File: config.mk
export PLATFORM = asap7
export DESIGN_NAME = instr_loader
export DESIGN_NICKNAME = d
export VERILOG_FILES = /design/src/rtl/instr_loader.sv
export SDC_FILE = /design/constraint.sdc
export NUM_CORES = 1
export LEC_CHECK = 0
export BUFFER_PORTS_ARGS = -buffer_cell BUFx3_ASAP7_75t_R
export CAP_MARGIN = 20
export CORE_UTILIZATION = 29
export CORNER = TC
export DETAILED_ROUTE_END_ITERATION = 10
export PLACE_DENSITY = 0.52
export SETUP_SLACK_MARGIN = 15.0
export SYNTH_ARGS = -nofsm -noshare
export SYNTH_HDL_FRONTEND = slang
export SYNTH_SLANG_ARGS = --single-unit
File: constraint.sdc
# times in ps, capacitances in fF
create_clock -name clk -period 540 [get_ports clk]
set_input_delay 27 -clock clk [delete_from_list [all_inputs] [get_ports clk]]
set_output_delay 27 -clock clk [all_outputs]
set_load 0.5 [all_outputs]
File: src/rtl/instr_loader.sv
// instr_loader: write side of instruction memory.
// Packs a serial byte stream (LSB first) into 32-bit little-endian words and
// writes them at consecutive word addresses starting at BASE_ADDR. The CPU is
// held from the accepted start until the load completes, so fetch never sees a
// partial image.
module instr_loader #(
  parameter int unsigned           DATA_WIDTH = 32,
  parameter int unsigned           ADDR_WIDTH = 32,
  parameter int unsigned           MEM_SIZE   = 512,
  parameter logic [ADDR_WIDTH-1:0] BASE_ADDR  = '0
) (
  input  logic                  clk,
  input  logic                  rst,
  input  logic                  start,
  input  logic [15:0]           word_count,
  input  logic                  byte_valid,
  input  logic [7:0]            byte_data,
  output logic                  byte_ready,
  output logic                  wr_en,
  output logic [ADDR_WIDTH-1:0] wr_addr,
  output logic [DATA_WIDTH-1:0] wr_data,
  output logic                  cpu_hold,
  output logic                  busy,
  output logic                  done,
  output logic                  overflow
);

  localparam int unsigned      CNT_W        = 16;
  localparam logic [31:0]      MEM_SIZE_32  = 32'(MEM_SIZE);
  localparam logic [CNT_W-1:0] MEM_SIZE_CNT = CNT_W'(MEM_SIZE);

  typedef enum logic [1:0] {
    S_IDLE  = 2'd0,
    S_LOAD  = 2'd1,
    S_WRITE = 2'd2,
    S_DONE  = 2'd3
  } state_e;

  state_e state_q, state_d;

  // Load bookkeeping.
  logic [1:0]       byte_idx_q, byte_idx_d;
  logic [CNT_W-1:0] word_idx_q, word_idx_d;
  logic [CNT_W-1:0] n_q, n_d;
  // The first three bytes of the word in flight; the fourth comes straight
  // from byte_data when the word is assembled.
  logic [2:0][7:0]  slot_q, slot_d;

  // Registered outputs.
  logic                  wr_en_q, wr_en_d;
  logic [ADDR_WIDTH-1:0] wr_addr_q, wr_addr_d;
  logic [DATA_WIDTH-1:0] wr_data_q, wr_data_d;
  logic                  cpu_hold_q, cpu_hold_d;
  logic                  busy_q, busy_d;
  logic                  done_q, done_d;
  logic                  overflow_q, overflow_d;

  // Handshake and start qualification.
  logic             byte_fire;
  logic             start_fire;
  logic             ovf_start;
  logic [CNT_W-1:0] n_start;
  logic             last_word;

  // byte_ready decodes the registered state, so it is glitch-free and known
  // to the source before the edge on which the byte is taken.
  assign byte_ready = (state_q == S_LOAD);
  assign byte_fire  = byte_valid & byte_ready;
  assign start_fire = start & (state_q == S_IDLE);

  // Clamp the requested length to the memory depth; this also bounds wr_addr
  // so it can never wrap past the last word.
  assign ovf_start  = ({16'b0, word_count} > MEM_SIZE_32);
  assign n_start    = ovf_start ? MEM_SIZE_CNT : word_count;
  assign last_word  = ((word_idx_q + 16'd1) == n_q);

  // State register.
  always_ff @(posedge clk) begin
    if (rst) begin
      state_q <= S_IDLE;
    end else begin
      state_q <= state_d;
    end
  end

  // Next-state logic.
  always_comb begin
    // NOTE: every variable assigned in a combinational block gets a default
    // first; a path that leaves it unassigned would infer a latch.
    state_d = state_q;
    unique case (state_q)
      S_IDLE: begin
        if (start_fire) begin
          state_d = (n_start != '0) ? S_LOAD : S_DONE;
        end
      end
      S_LOAD: begin
        if (byte_fire && (byte_idx_q == 2'd3)) begin
          state_d = S_WRITE;
        end
      end
      S_WRITE: begin
        state_d = last_word ? S_DONE : S_LOAD;
      end
      S_DONE: begin
        state_d = S_IDLE;
      end
      default: begin
        state_d = S_IDLE;
      end
    endcase
  end

  // Output and datapath next-values, derived from the current and next state.
  always_comb begin
    byte_idx_d = byte_idx_q;
    word_idx_d = word_idx_q;
    n_d        = n_q;
    slot_d     = slot_q;
    overflow_d = overflow_q;
    wr_addr_d  = wr_addr_q;
    wr_data_d  = wr_data_q;

    if (start_fire) begin
      n_d        = n_start;
      overflow_d = ovf_start;
      word_idx_d = '0;
      byte_idx_d = '0;
    end

    if (byte_fire) begin
      byte_idx_d = byte_idx_q + 2'd1;
      unique case (byte_idx_q)
        2'd0: slot_d[0] = byte_data;
        2'd1: slot_d[1] = byte_data;
        2'd2: slot_d[2] = byte_data;
        default: begin
          // Fourth byte: assemble {b3,b2,b1,b0} and the address for WRITE.
          wr_data_d = {byte_data, slot_q[2], slot_q[1], slot_q[0]};
          wr_addr_d = BASE_ADDR + (ADDR_WIDTH'(word_idx_q) << 2);
        end
      endcase
    end

    if (state_q == S_WRITE) begin
      word_idx_d = word_idx_q + 16'd1;
      byte_idx_d = '0;
    end

    wr_en_d    = (state_d == S_WRITE);
    busy_d     = (state_d == S_LOAD) || (state_d == S_WRITE);
    cpu_hold_d = (state_d != S_IDLE);
    done_d     = (state_d == S_DONE);
  end

  // Datapath and output registers; reset discards any partial word.
  always_ff @(posedge clk) begin
    // NOTE: sequential state uses non-blocking assignments so every register
    // samples pre-edge values regardless of statement order.
    if (rst) begin
      // NOTE: the byte slots are reset too: a reset mid-load must discard the
      // partial word, and they are only a few flops, not a memory array.
      byte_idx_q <= '0;
      word_idx_q <= '0;
      n_q        <= '0;
      slot_q     <= '0;
      wr_en_q    <= 1'b0;
      wr_addr_q  <= '0;
      wr_data_q  <= '0;
      cpu_hold_q <= 1'b0;
      busy_q     <= 1'b0;
      done_q     <= 1'b0;
      overflow_q <= 1'b0;
    end else begin
      byte_idx_q <= byte_idx_d;
      word_idx_q <= word_idx_d;
      n_q        <= n_d;
      slot_q     <= slot_d;
      wr_en_q    <= wr_en_d;
      wr_addr_q  <= wr_addr_d;
      wr_data_q  <= wr_data_d;
      cpu_hold_q <= cpu_hold_d;
      busy_q     <= busy_d;
      done_q     <= done_d;
      overflow_q <= overflow_d;
    end
  end

  assign wr_en    = wr_en_q;
  assign wr_addr  = wr_addr_q;
  assign wr_data  = wr_data_q;
  assign cpu_hold = cpu_hold_q;
  assign busy     = busy_q;
  assign done     = done_q;
  assign overflow = overflow_q;

endmodule

* Word-level counts from Yosys, hierarchy flattened
Index checks and enable logic that the tools add are counted.
Cells by class: muxes and demuxes 10, bitwise gates (word level) 3, add/subtract/negate cells 2, equality and inequality tests 10, reduce and logical (&&, ||, !) cells 14, order comparisons 1
Operator list (number):
- 16-bit 2-to-1 mux | 3
- 16-bit by 1-bit adder with 16-bit output (second input constant) | 1
- 16-bit equality test | 1
- 16-bit by 10-bit greater-than comparator with 1-bit output (second input constant) | 1
- 16-bit nonzero test | 1
- 2-bit equality test (second input constant) | 6
- 2-bit 2-to-1 mux | 6
- 2-bit case mux with 4 select lines | 1
- 2-bit AND reduction | 4
- 2-bit by 1-bit equality test with 1-bit output (second input constant) | 3
- 2-bit nonzero test | 3
- 2-bit zero test | 2
- 3-bit OR reduction | 1
- 2-bit by 1-bit adder with 2-bit output (second input constant) | 1
- 1-bit AND | 2
- 2-bit OR reduction | 1
- 1-bit logical AND | 1
- 1-bit logical OR | 1
- 1-bit NOT | 1
Storage, ports and cells: output and inout bits 70, input bits 28, word-level logic and storage cells 54, bits in registers 113

* Logic depth before layout (Yosys ltp)
Gate-level depths: netlist (run 1).
depth in word-level cells 8, depth in mapped cells 8

* Worst setup path before layout (run 1)
Ideal clock, no wire load.
kind reg-to-reg, start register word_idx_q[5], end register state_q[1], data arrival time 305.0 ps, slack 217.2 ps, cell stages (with the launch flop) 7, cell sequence DFFHQNx1 OR5x1 OR3x1 XNOR2x2 AND5x1 AND4x1 OA21x2
On the way: longest elaborated chain between the ends 4
Ends and longest elaborated chain:
- from (decl) | RTL line 43 | logic [CNT_W-1:0] word_idx_q, word_idx_d;
- from (signal assigned) | RTL line 176 | word_idx_q <= word_idx_d;
- 16-bit by 1-bit adder with 16-bit output | RTL line 75 | assign last_word = ((word_idx_q + 16'd1) == n_q);
- 16-bit equality test | RTL line 75
- 2-bit 2-to-1 mux | RTL line 103 | state_d = last_word ? S_DONE : S_LOAD;
- 2-bit case mux with 4 select lines | RTL line 91 | unique case (state_q)
- to (signal assigned) | RTL line 82 | state_q <= state_d;
- to (decl) | RTL line 39 | state_e state_q, state_d;
Every way passes these cells. A chain may end at the register's enable or synchronous reset.

* Worst setup path after layout (run 1)
start register byte_idx_q[1], end register wr_addr_q[9], in the netlist wr_addr[9]
On the way: longest elaborated chain between the ends 4
Ends and longest elaborated chain:
- from (decl) | RTL line 42 | logic [1:0] byte_idx_q, byte_idx_d;
- from (signal assigned) | RTL line 175 | byte_idx_q <= byte_idx_d;
- 2-bit equality test, or another cell as far along | RTL line 133 | unique case (byte_idx_q)
- 3-bit OR reduction (no line) (*)
- 1-bit NOT (no line) (*)
- 2-bit AND reduction (no line) (*)
- to (signal assigned) | RTL line 180 | wr_addr_q <= wr_addr_d;
- to (decl) | RTL line 51 | logic [ADDR_WIDTH-1:0] wr_addr_q, wr_addr_d;
Mark *: on every way between the ends. The rest lies on a longest branch, timed or not.

==> impl_metrics.yaml, run 1 <==
timing:
  max_slew_margin: 0.164
  min_period_ps: 360
  tightest_slew_ps: 268
  rsz0062_at_grt: "false"
  hold_viol: 0
  timing.fmax_mhz: 2780
  setup_tns_ps: 0
  clock_skew_ps: 6.46
  setup_viol: 0
  finalCritPeriodShare: 0.666
  report.final.slew_viol_count: 0
cts:
  clk_pin_slew_ps: 35
  clk_latency_ps: 70
  cts_resized: 0
  numCtsBuffers: 9
  htree_levels: 3
  cts.sinks: 107
  cts-root-buf: "BUFx4"
  cts_tree: "built"
  cts.path.max_buffers: 2
floorplan:
  die_y_um: 17.8
  rows: 58
  initial_core_util: 0.294
  io_pins: 98
  die_x_um: 17.8
  core_area_sq_um: 247
  die_area_sq_um: 318
outcome:
  status: "completed"
global_route:
  grt_overflow: 0
  grt_pass1_wl_mm: 2.41
  grt_max_degree: 90
  grt_pass1_vias: 4845
  grtUsageTotal: 0.0581
routing:
  wl_m2_um: 613
  post_drt_wl_per_cell_um: 1.96
  drt-pass1-iter-count: 4
  wl_mm: 1.52
  ant_nets: 0
  maxUsedRoutingLayer: "M5"
  drc_errors: 0
  drt_iter0_drc: 148
  m4WireLength_um: 116
  wl_m3_um: 753
  vias: 5088
  vias_per_cell: 6.53
worst_setup_path:
  path_cells: "OR5x1 > BUFx6f > NAND2x1 > OA211x2"
  critical_path.top_delay_family: "flip-flops"
  cp-end-kind: "register"
  cp.required_ps: 595
  crit_slowest_cell: "DFFHQNx1"
  path_max_fanout: 66
  critPathLaunchType: "register"
  worstSetupPathType: "reg2reg"
  critPathBufInv: 1
  max_stage_delay_ps: 114
  worstPathArrival_ps: 414
power_and_ir_drop:
  irDropWorstVdd_v: 0.00193
  cellLeakagePower_nw: 84.3
  p_per_area_nw_per_um2: 4920
min_path:
  min_path_type: "in2reg"
final_layout:
  layout.nets: 686
  fin_area_sq_um: 84.1
  syn_to_final_growth_pct: 15.7
  drive_above_1_share: 0.374
  n_antenna_cell: 0
synthesis:
  syn-mean-instance-area_sq_um: 0.125
  synth.distinct_cells: 34
  synthCells: 581
  yosysSeqAreaShare: 0.429
  synth_area_sq_um: 72.7
  ys_seq_elements: 107
  yosysWarningCount: 1
place:
  numPortBuffers: 81
  dpl_cell_area_sq_um: 80.1
  globalplace.congestion: 0.527
  place_hpwl_mm: 1.09
flow_run:
  max_cap_viol_count: 0
## tightest hold or removal path, stage by stage
cell and delay, ps:
BUFx2 15, BUFx3 20, OA211x2 31
## where the power goes
group          total [W]  leakage, nW  internal, W  switching (W)
registers       0.000237         23.5     0.000236     0.00000142
clock network   0.000150         2.84    0.0000633      0.0000870
logic          0.0000267         58.0    0.0000125      0.0000141
total           0.000414         84.3     0.000312       0.000102
## registers in the layout, summed over array words and instances (netlist names)
| register | cells |
|---|---|
| state_q | 2 |
| done | 1 |
| wr_data | 32 |
| wr_addr | 16 |
| slot_q | 24 |
| overflow | 1 |
| wr_en | 1 |
| n_q | 10 |
| busy | 1 |
| byte_idx_q | 2 |
| word_idx_q | 16 |
| cpu_hold | 1 |
## stage by stage
step	cells	worst slack, ps	total power, W	util	hold slack (ps)
after floorplan	596	217	0.000266	-	46.1
after CTS	779	185	0.000416	0.341	3.63
after detailed placement	743	187	0.000272	0.324	60.6
final	779	180	0.000414	0.341	4.00
after global routing	779	172	0.000424	0.341	0.0830
after global placement	743	189	0.000272	0.324	59.4
## cells in the mapped netlist
master	count	area share
OR3x2	1	0.0014
XNOR2x2	13	0.029
OA211x2	76	0.12
AND4x1	1	0.0014
OA21x2	11	0.015
AO21x1	37	0.045
NAND2x1	58	0.070
OR2x2	5	0.0060
TIELOx1	1	0.00060
AND2x2	19	0.023
OA22x2	1	0.0020
AOI211x1	4	0.0096
DFFHQNx1	107	0.43
OAI21x1	4	0.0064
AO211x2	1	0.0032
OR3x1	14	0.017
BUFx2	49	0.049
BUFx3	1	0.0012
INVx1	112	0.067
NAND3x1	2	0.0044
NOR3x1	1	0.0022
BUFx6f	2	0.0040
OR4x1	13	0.018
AND5x1	1	0.0016
OR5x1	3	0.0048
AO32x1	2	0.0032
AOI22x1	1	0.0020
AND3x1	8	0.0096
AO22x1	9	0.016
NOR2x1	10	0.012
AOI21x1	11	0.018
AO221x1	1	0.0020
OAI22x1	1	0.0020
XOR2x2	1	0.0022
## metal layers
metal / track usage / up-vias
M1: - / 2043
M2: 0.130 / 2726
M3: 0.118 / 259
M4: 0.0197 / 60
M5: 0.0156 / 0
M6: 0 / 0
M7: 0 / -
## cells in the final DEF, fill, tap and decap left out, types with 2 or more instances in the layout
cell,Yosys,final
INVx1,112,111
OR3x1,14,14
OA211x2,76,76
BUFx3,1,82
BUFx2,49,20
OR4x1,13,13
NAND2x1,58,58
AOI211x1,4,4
AO32x1,2,2
XNOR2x2,13,13
NAND3x1,2,2
NOR2x1,10,10
BUFx4,0,9
DFFHQNx1,107,107
TIELOx1,1,16
OR2x2,5,5
AO21x1,37,37
AND3x1,8,8
OAI21x1,4,4
AND2x2,19,19
AOI21x1,11,11
OA21x2,11,11
OR5x1,3,3
AO22x1,9,9
## path summary, 6_finish.rpt
path	from	end	slack, ps	cells after the start
min reg2reg	overflow	overflow	59	1
min	byte_data[3]	wr_data[27]	4	3
max reg2reg	byte_idx_q[1]	wr_addr[9]	180	4
max	byte_idx_q[1]	wr_addr[9]	180	4
## cells by family (layout without fill, tap and decap cells)
logic type	count (synthesis)	count (layout)	synth area share
and+or+nand+nor	136	136	0.171
buffers and inverters	164	231	0.122
xor gates and xnor gates	14	14	0.0309
DFF	107	107	0.429
AOI/OAI and AO/OA	159	159	0.246
other	1	16	0.000602
## area by class of cell
type	count	area (sq um)
sequential	107	31.2
inverter	112	4.91
fill	1171	163
clock buffer	11	1.56
multi-input combinational	309	32.6
tap	116	3.38
timing repair buffer	103	8.78
tie	16	0.700
clock inverter	5	0.962
## timing repair
action | CTS | global route
endpoints found under the hold margin | 55 | 0
hold buffers | 20 | 0
setup buffers | 0 | 0
(Power assumes the default switching activity.)
==> inputs of run 2 (changes only) <==
- clock period: 540 -> 339 ps (I/O delays scaled with it)
==> run 2 against run 1 <==
Effect of this change: maximum frequency up 14%; global-route usage up 0.24 points; combinational power up 87%; critical path type unchanged.
==> impl_metrics.yaml, run 2 (synthesized netlist as in run 1, its figures left out) <==
worst_setup_path:
  critPathLaunchType: "register"
  setup.worst_path.start: "word_idx_q[1]"
  worstSetupPathType: "reg2reg"
  critical_path.top_delay_family: "simple AND/OR/NAND/NOR gates"
  worstPathArrival_ps: 373
  critPathBufInv: 0
  path_cells: "OR5x1 > OR2x2 > XNOR2x2 > AND5x1 > AND4x1 > OA21x2"
  cp.required_ps: 397
  crit_slowest_cell: "DFFHQNx1"
  max_stage_delay_ps: 70
  cp-end-kind: "register"
  path_max_fanout: 5
  r2r_start: "word_idx_q[1]"
min_path:
  min_path_type: "in2reg"
  min_from: "word_count[9]"
timing:
  setup_viol: 0
  timing.final.ws_setup_ps: 23.8
  finalCritPeriodShare: 0.930
  timing.fmax_mhz: 3170
  setup_tns_ps: 0
  rsz0062_at_grt: "false"
  clock_skew_ps: 6.52
  hold_viol: 0
  tightest_slew_ps: 129
  max_slew_margin: 0.598
  min_period_ps: 315
  report.final.slew_viol_count: 0
flow_run:
  max_cap_viol_count: 0
floorplan:
  core_area_sq_um: 247
  die_x_um: 17.8
  die_y_um: 17.8
  rows: 58
  io_pins: 98
  die_area_sq_um: 318
  initial_core_util: 0.294
cts:
  cts.sinks: 107
  htree_levels: 3
  clk_pin_slew_ps: 33
  cts.path.max_buffers: 2
  cts_tree: "built"
  numCtsBuffers: 9
  cts-root-buf: "BUFx4"
  clk_latency_ps: 72
final_layout:
  final_cell_mix: "INVx1 (111), DFFHQNx1 (107), BUFx3 (104), OA211x2 (76), NAND2x1 (58)"
  regArea_sq_um: 31.2
  n_antenna_cell: 0
  largest_register_ffs: 32
  drive_above_1_share: 0.415
  fin_area_sq_um: 88.2
  syn_to_final_growth_pct: 21.3
  multi_input_comb_area_sq_um: 32.6
  layout_commonest_cell: "INVx1"
  layout.nets: 731
  fillers: 1192
global_route:
  gr-usage-m3: 0.124
  grt_pass1_wl_mm: 2.51
  grt_pass1_vias: 5036
  grtUsagem2: 0.136
  grt_busiest_layer: "M2"
  grt_max_degree: 75
  grt_overflow: 0
  gr-usage-m4: 0.0217
  grtUsageTotal: 0.0605
place:
  dpl_cell_area_sq_um: 82.2
  pre_cts_ws_ps: 20.8
  numPortBuffers: 81
  globalplace.congestion: 0.553
  place_hpwl_mm: 1.15
power_and_ir_drop:
  irDropWorstVdd_v: 0.00250
  cellLeakagePower_nw: 90.6
  p_per_area_nw_per_um2: 7350
routing:
  vias: 5209
  post_drt_wl_per_cell_um: 1.92
  drt_iter0_drc: 208
  drt-pass1-iter-count: 3
  wl_mm: 1.58
  vias_per_cell: 6.32
  drc_errors: 0
  ant_nets: 0
outcome:
  status: "completed"
-- run 2: changes by cell type in the layout (fill, tap and decap cells not counted) --
cell          previous run  this run
BUFx2                   20        43
BUFx3                   82       104
BUFx6f                   1         0
CKINVDCx10               0         1
CKINVDCx5p33             0         2
CKINVDCx8                1         0
INVx3                    1         0
OR3x1                   14        13
OR3x2                    1         2
-- run 2: worst paths after layout --
path                                    to  slack [ps]  cells after the start
worst max-delay path            state_q[1]          24                      6
worst min-delay path              overflow           1                      4
worst max register to register  state_q[1]          24                      6
worst min register to register    overflow          60                      1
-- run 2: cell type report --
type | count | share of cell area
Multi-Input combinational cell | 309 | 0.370
Sequential cell | 107 | 0.354
Timing Repair Buffer | 148 | 0.144
Inverter | 112 | 0.0557
Tap cell | 116 | 0.0384
Clock inverter | 6 | 0.0177
Clock buffer | 10 | 0.0127
Tie cell | 16 | 0.00794
-- run 2: what timing repair did --
item	CTS	global route
resized for setup	0	1
endpoints found under the setup margin	0	2
endpoints found under the hold margin	57	0
setup buffers	0	1
hold buffers	43	0
-- run 2: tightest hold or removal path: stages --
cell      delay, ps
BUFx2            15
BUFx3            17
AOI21x1          24
AOI211x1         15
-- run 2: per-stage QoR --
stage,utilization,total power (W),std cells,hold slack (ps)
floorplan,-,0.000423,596,36.1
global placement,0.333,0.000436,764,56.2
detailed placement,0.333,0.000436,764,57.1
CTS,0.357,0.000652,823,0.345
global route,0.357,0.000665,824,0.602
finish,0.357,0.000648,824,1.11
-- run 2: report_power, final --
| part | internal [W] | total [W] | switching (W) |
|---|---|---|---|
| clock | 0.0000758 | 0.000221 | 0.000145 |
| combinational | 0.0000252 | 0.0000500 | 0.0000247 |
| sequential | 0.000375 | 0.000377 | 0.00000169 |
-- run 2: routing by layer --
metal / wire [um] / vias to the layer above
M7: 0 / -
M6: 0 / 0
M5: 40 / 0
M4: 112 / 54
M3: 787 / 240
M2: 641 / 2782
M1: - / 2133
==> inputs of run 3 (changes only) <==
--- a/config.mk
+++ b/config.mk
@@ -11,5 +11,5 @@
 export CORNER = TC
 export DETAILED_ROUTE_END_ITERATION = 10
-export PLACE_DENSITY = 0.52
+export PLACE_DENSITY_LB_ADDON = 0.2
 export SETUP_SLACK_MARGIN = 15.0
 export SYNTH_ARGS = -nofsm -noshare
==> constraint.sdc (replaced) <==
# times in ps, capacitances in fF
create_clock -name clk -period 339 [get_ports clk]
set_input_delay 33.9 -clock clk [delete_from_list [all_inputs] [get_ports clk]]
set_output_delay 33.9 -clock clk [all_outputs]
set_load 0.5 [all_outputs]
==> run 3 against run 2 <==
Effect of this change: die area unchanged; final area decreased by 1.5%; clock skew decreased by 0.79 ps; utilization decreased by 0.54 points; register-to-register slack got worse by 2 ps; sequential share of layout area increased by 0.54 points; routed wire length decreased by 0.32%; final cell count decreased by 2.5%; critical path depth unchanged; worst hold slack improved by 1.4 ps; combinational power decreased by 7.6%; largest power group unchanged.
==> impl_metrics.yaml, run 3 (synthesized netlist as in run 1, its figures left out) <==
cts:
  clk_pin_slew_ps: 34
  cts_tree: "built"
  numCtsBuffers: 9
  htree_levels: 3
  cts.path.max_buffers: 2
  cts-root-buf: "BUFx4"
  clk_latency_ps: 70
  cts.sinks: 107
  cts_resized: 0
final_layout:
  drive_above_1_share: 0.396
  syn_to_final_growth_pct: 19.5
  final_cell_mix: "INVx1 (111), DFFHQNx1 (107), BUFx3 (105), OA211x2 (76), NAND2x1 (58)"
  layout_commonest_cell: "INVx1"
  regArea_sq_um: 31.2
  layout.nets: 710
  n_antenna_cell: 0
  fillers: 1207
  fin_area_sq_um: 86.8
  multi_input_comb_area_sq_um: 32.6
  largest_register_ffs: 32
timing:
  min_period_ps: 317
  finalCritPeriodShare: 0.934
  fin_hold_ws_ps: 2.47
  clock_skew_ps: 5.73
  timing.fmax_mhz: 3160
  setup_viol: 0
  report.final.slew_viol_count: 0
  setup_tns_ps: 0
  rsz0062_at_grt: "false"
  max_slew_margin: 0.658
  tightest_slew_ps: 109
  hold_viol: 0
place:
  globalplace.congestion: 0.562
  numPortBuffers: 81
  dpl_cell_area_sq_um: 82.4
  place_hpwl_mm: 1.15
routing:
  post_drt_wl_per_cell_um: 1.96
  vias: 5162
  drc_errors: 0
  drt-pass1-iter-count: 6
  ant_nets: 0
  vias_per_cell: 6.43
  wl_mm: 1.58
  drt_iter0_drc: 139
power_and_ir_drop:
  cellLeakagePower_nw: 89.9
  p_per_area_nw_per_um2: 7630
  pwr-share-comb: 0.070
  power_w: 0.000662
  pwr-share-seq: 0.569
  p_clk_frac: 0.361
  switching_power_w: 0.000172
  p_int_w: 0.000490
  irDropWorstVdd_v: 0.00294
  p_sw_frac: 0.260
global_route:
  grtUsagem2: 0.136
  grt_pass1_vias: 4833
  grtUsageTotal: 0.0598
  grt_overflow: 0
  grt_max_degree: 77
  grt_busiest_layer: "M2"
  gr-usage-m4: 0.0209
  gr-usage-m3: 0.121
  grt_pass1_wl_mm: 2.47
worst_setup_path:
  cp-end-kind: "register"
  path_cells: "OR5x1 > OR2x2 > XNOR2x2 > AND5x1 > AND4x1 > OA21x2"
  max_stage_delay_ps: 69
  cp.required_ps: 398
  worstPathArrival_ps: 375
  critical_path.top_delay_family: "simple AND/OR/NAND/NOR gates"
  worstSetupPathType: "reg2reg"
  path_max_fanout: 5
  critPathBufInv: 0
  crit_slowest_cell: "DFFHQNx1"
  critPathLaunchType: "register"
floorplan:
  die_x_um: 17.8
  core_area_sq_um: 247
  initial_core_util: 0.294
  rows: 58
  die_area_sq_um: 318
  io_pins: 98
  die_y_um: 17.8
min_path:
  min_path_type: "in2reg"
outcome:
  status: "completed"
flow_run:
  max_cap_viol_count: 0
## run 3: cell types whose count changed in the layout (fill, tap and decap cells not counted)
| cell | delta |
|---|---|
| OR3x1 | +1 |
| BUFx2 | -24 |
| BUFx6f | +2 |
| OR3x2 | -1 |
| CKINVDCx6p67 | +2 |
| INVx8 | +1 |
| INVx5 | -1 |
| BUFx24 | +1 |
| BUFx3 | +1 |
| CKINVDCx10 | -1 |
| CKINVDCx5p33 | -2 |
| INVx3 | +1 |
| BUFx10 | -1 |
## run 3: cell type report
cell class | instances | share of cell area
multi-input cells | 309 | 0.375
flip-flops and latches | 107 | 0.359
repair buffers | 127 | 0.130
inverters | 112 | 0.0566
well taps | 116 | 0.0390
clock inverters | 6 | 0.0160
clock buffers | 10 | 0.0156
tie cells | 16 | 0.00806
## run 3: worst register-to-register path, stage delays in order (launching register included)
cell and delay (ps):
DFFHQNx1 69, OR5x1 64, OR2x2 36, XNOR2x2 31, AND5x1 47, AND4x1 37
OA21x2 24
## run 3: per-layer routing
metal,share of wire,wire length [um]
M6,0,0
M7,0,0
M4,0.067,105
M5,0.027,43
M2,0.41,644
M3,0.50,782
## run 3: final timing paths
| kind | start | to | slack (ps) | cells after the start |
|---|---|---|---|---|
| max | word_idx_q[2] | done | 22 | 6 |
| min | word_count[9] | overflow | 2 | 3 |
| max reg2reg | word_idx_q[2] | done | 22 | 6 |
| min reg2reg | overflow | overflow | 59 | 1 |
## run 3: repair_timing
item	CTS	global route
hold endpoints to repair	52	0
pin swaps	0	1
endpoints found under the setup margin	1	4
setup buffers	1	2
hold buffers	19	0
## run 3: power groups by stage
stage / logic [W] / clock network (W) / registers, W
2_1_floorplan: 0.0000295 / 0 / 0.000394
3_3_place_gp: 0.0000422 / 0 / 0.000394
3_5_place_dp: 0.0000424 / 0 / 0.000394
4_1_cts: 0.0000464 / 0.000244 / 0.000377
5_1_grt: 0.0000489 / 0.000254 / 0.000377
6_report: 0.0000462 / 0.000239 / 0.000377
## run 3: per-stage QoR
stage / setup slack, ps / cells / utilization
6_report: 22.3 / 803 / 0.352
5_1_grt: 15.2 / 803 / 0.352
4_1_cts: 19.6 / 801 / 0.351
3_5_place_dp: 14.6 / 765 / 0.334
3_3_place_gp: 21.0 / 765 / 0.334
2_1_floorplan: 16.2 / 596 / -
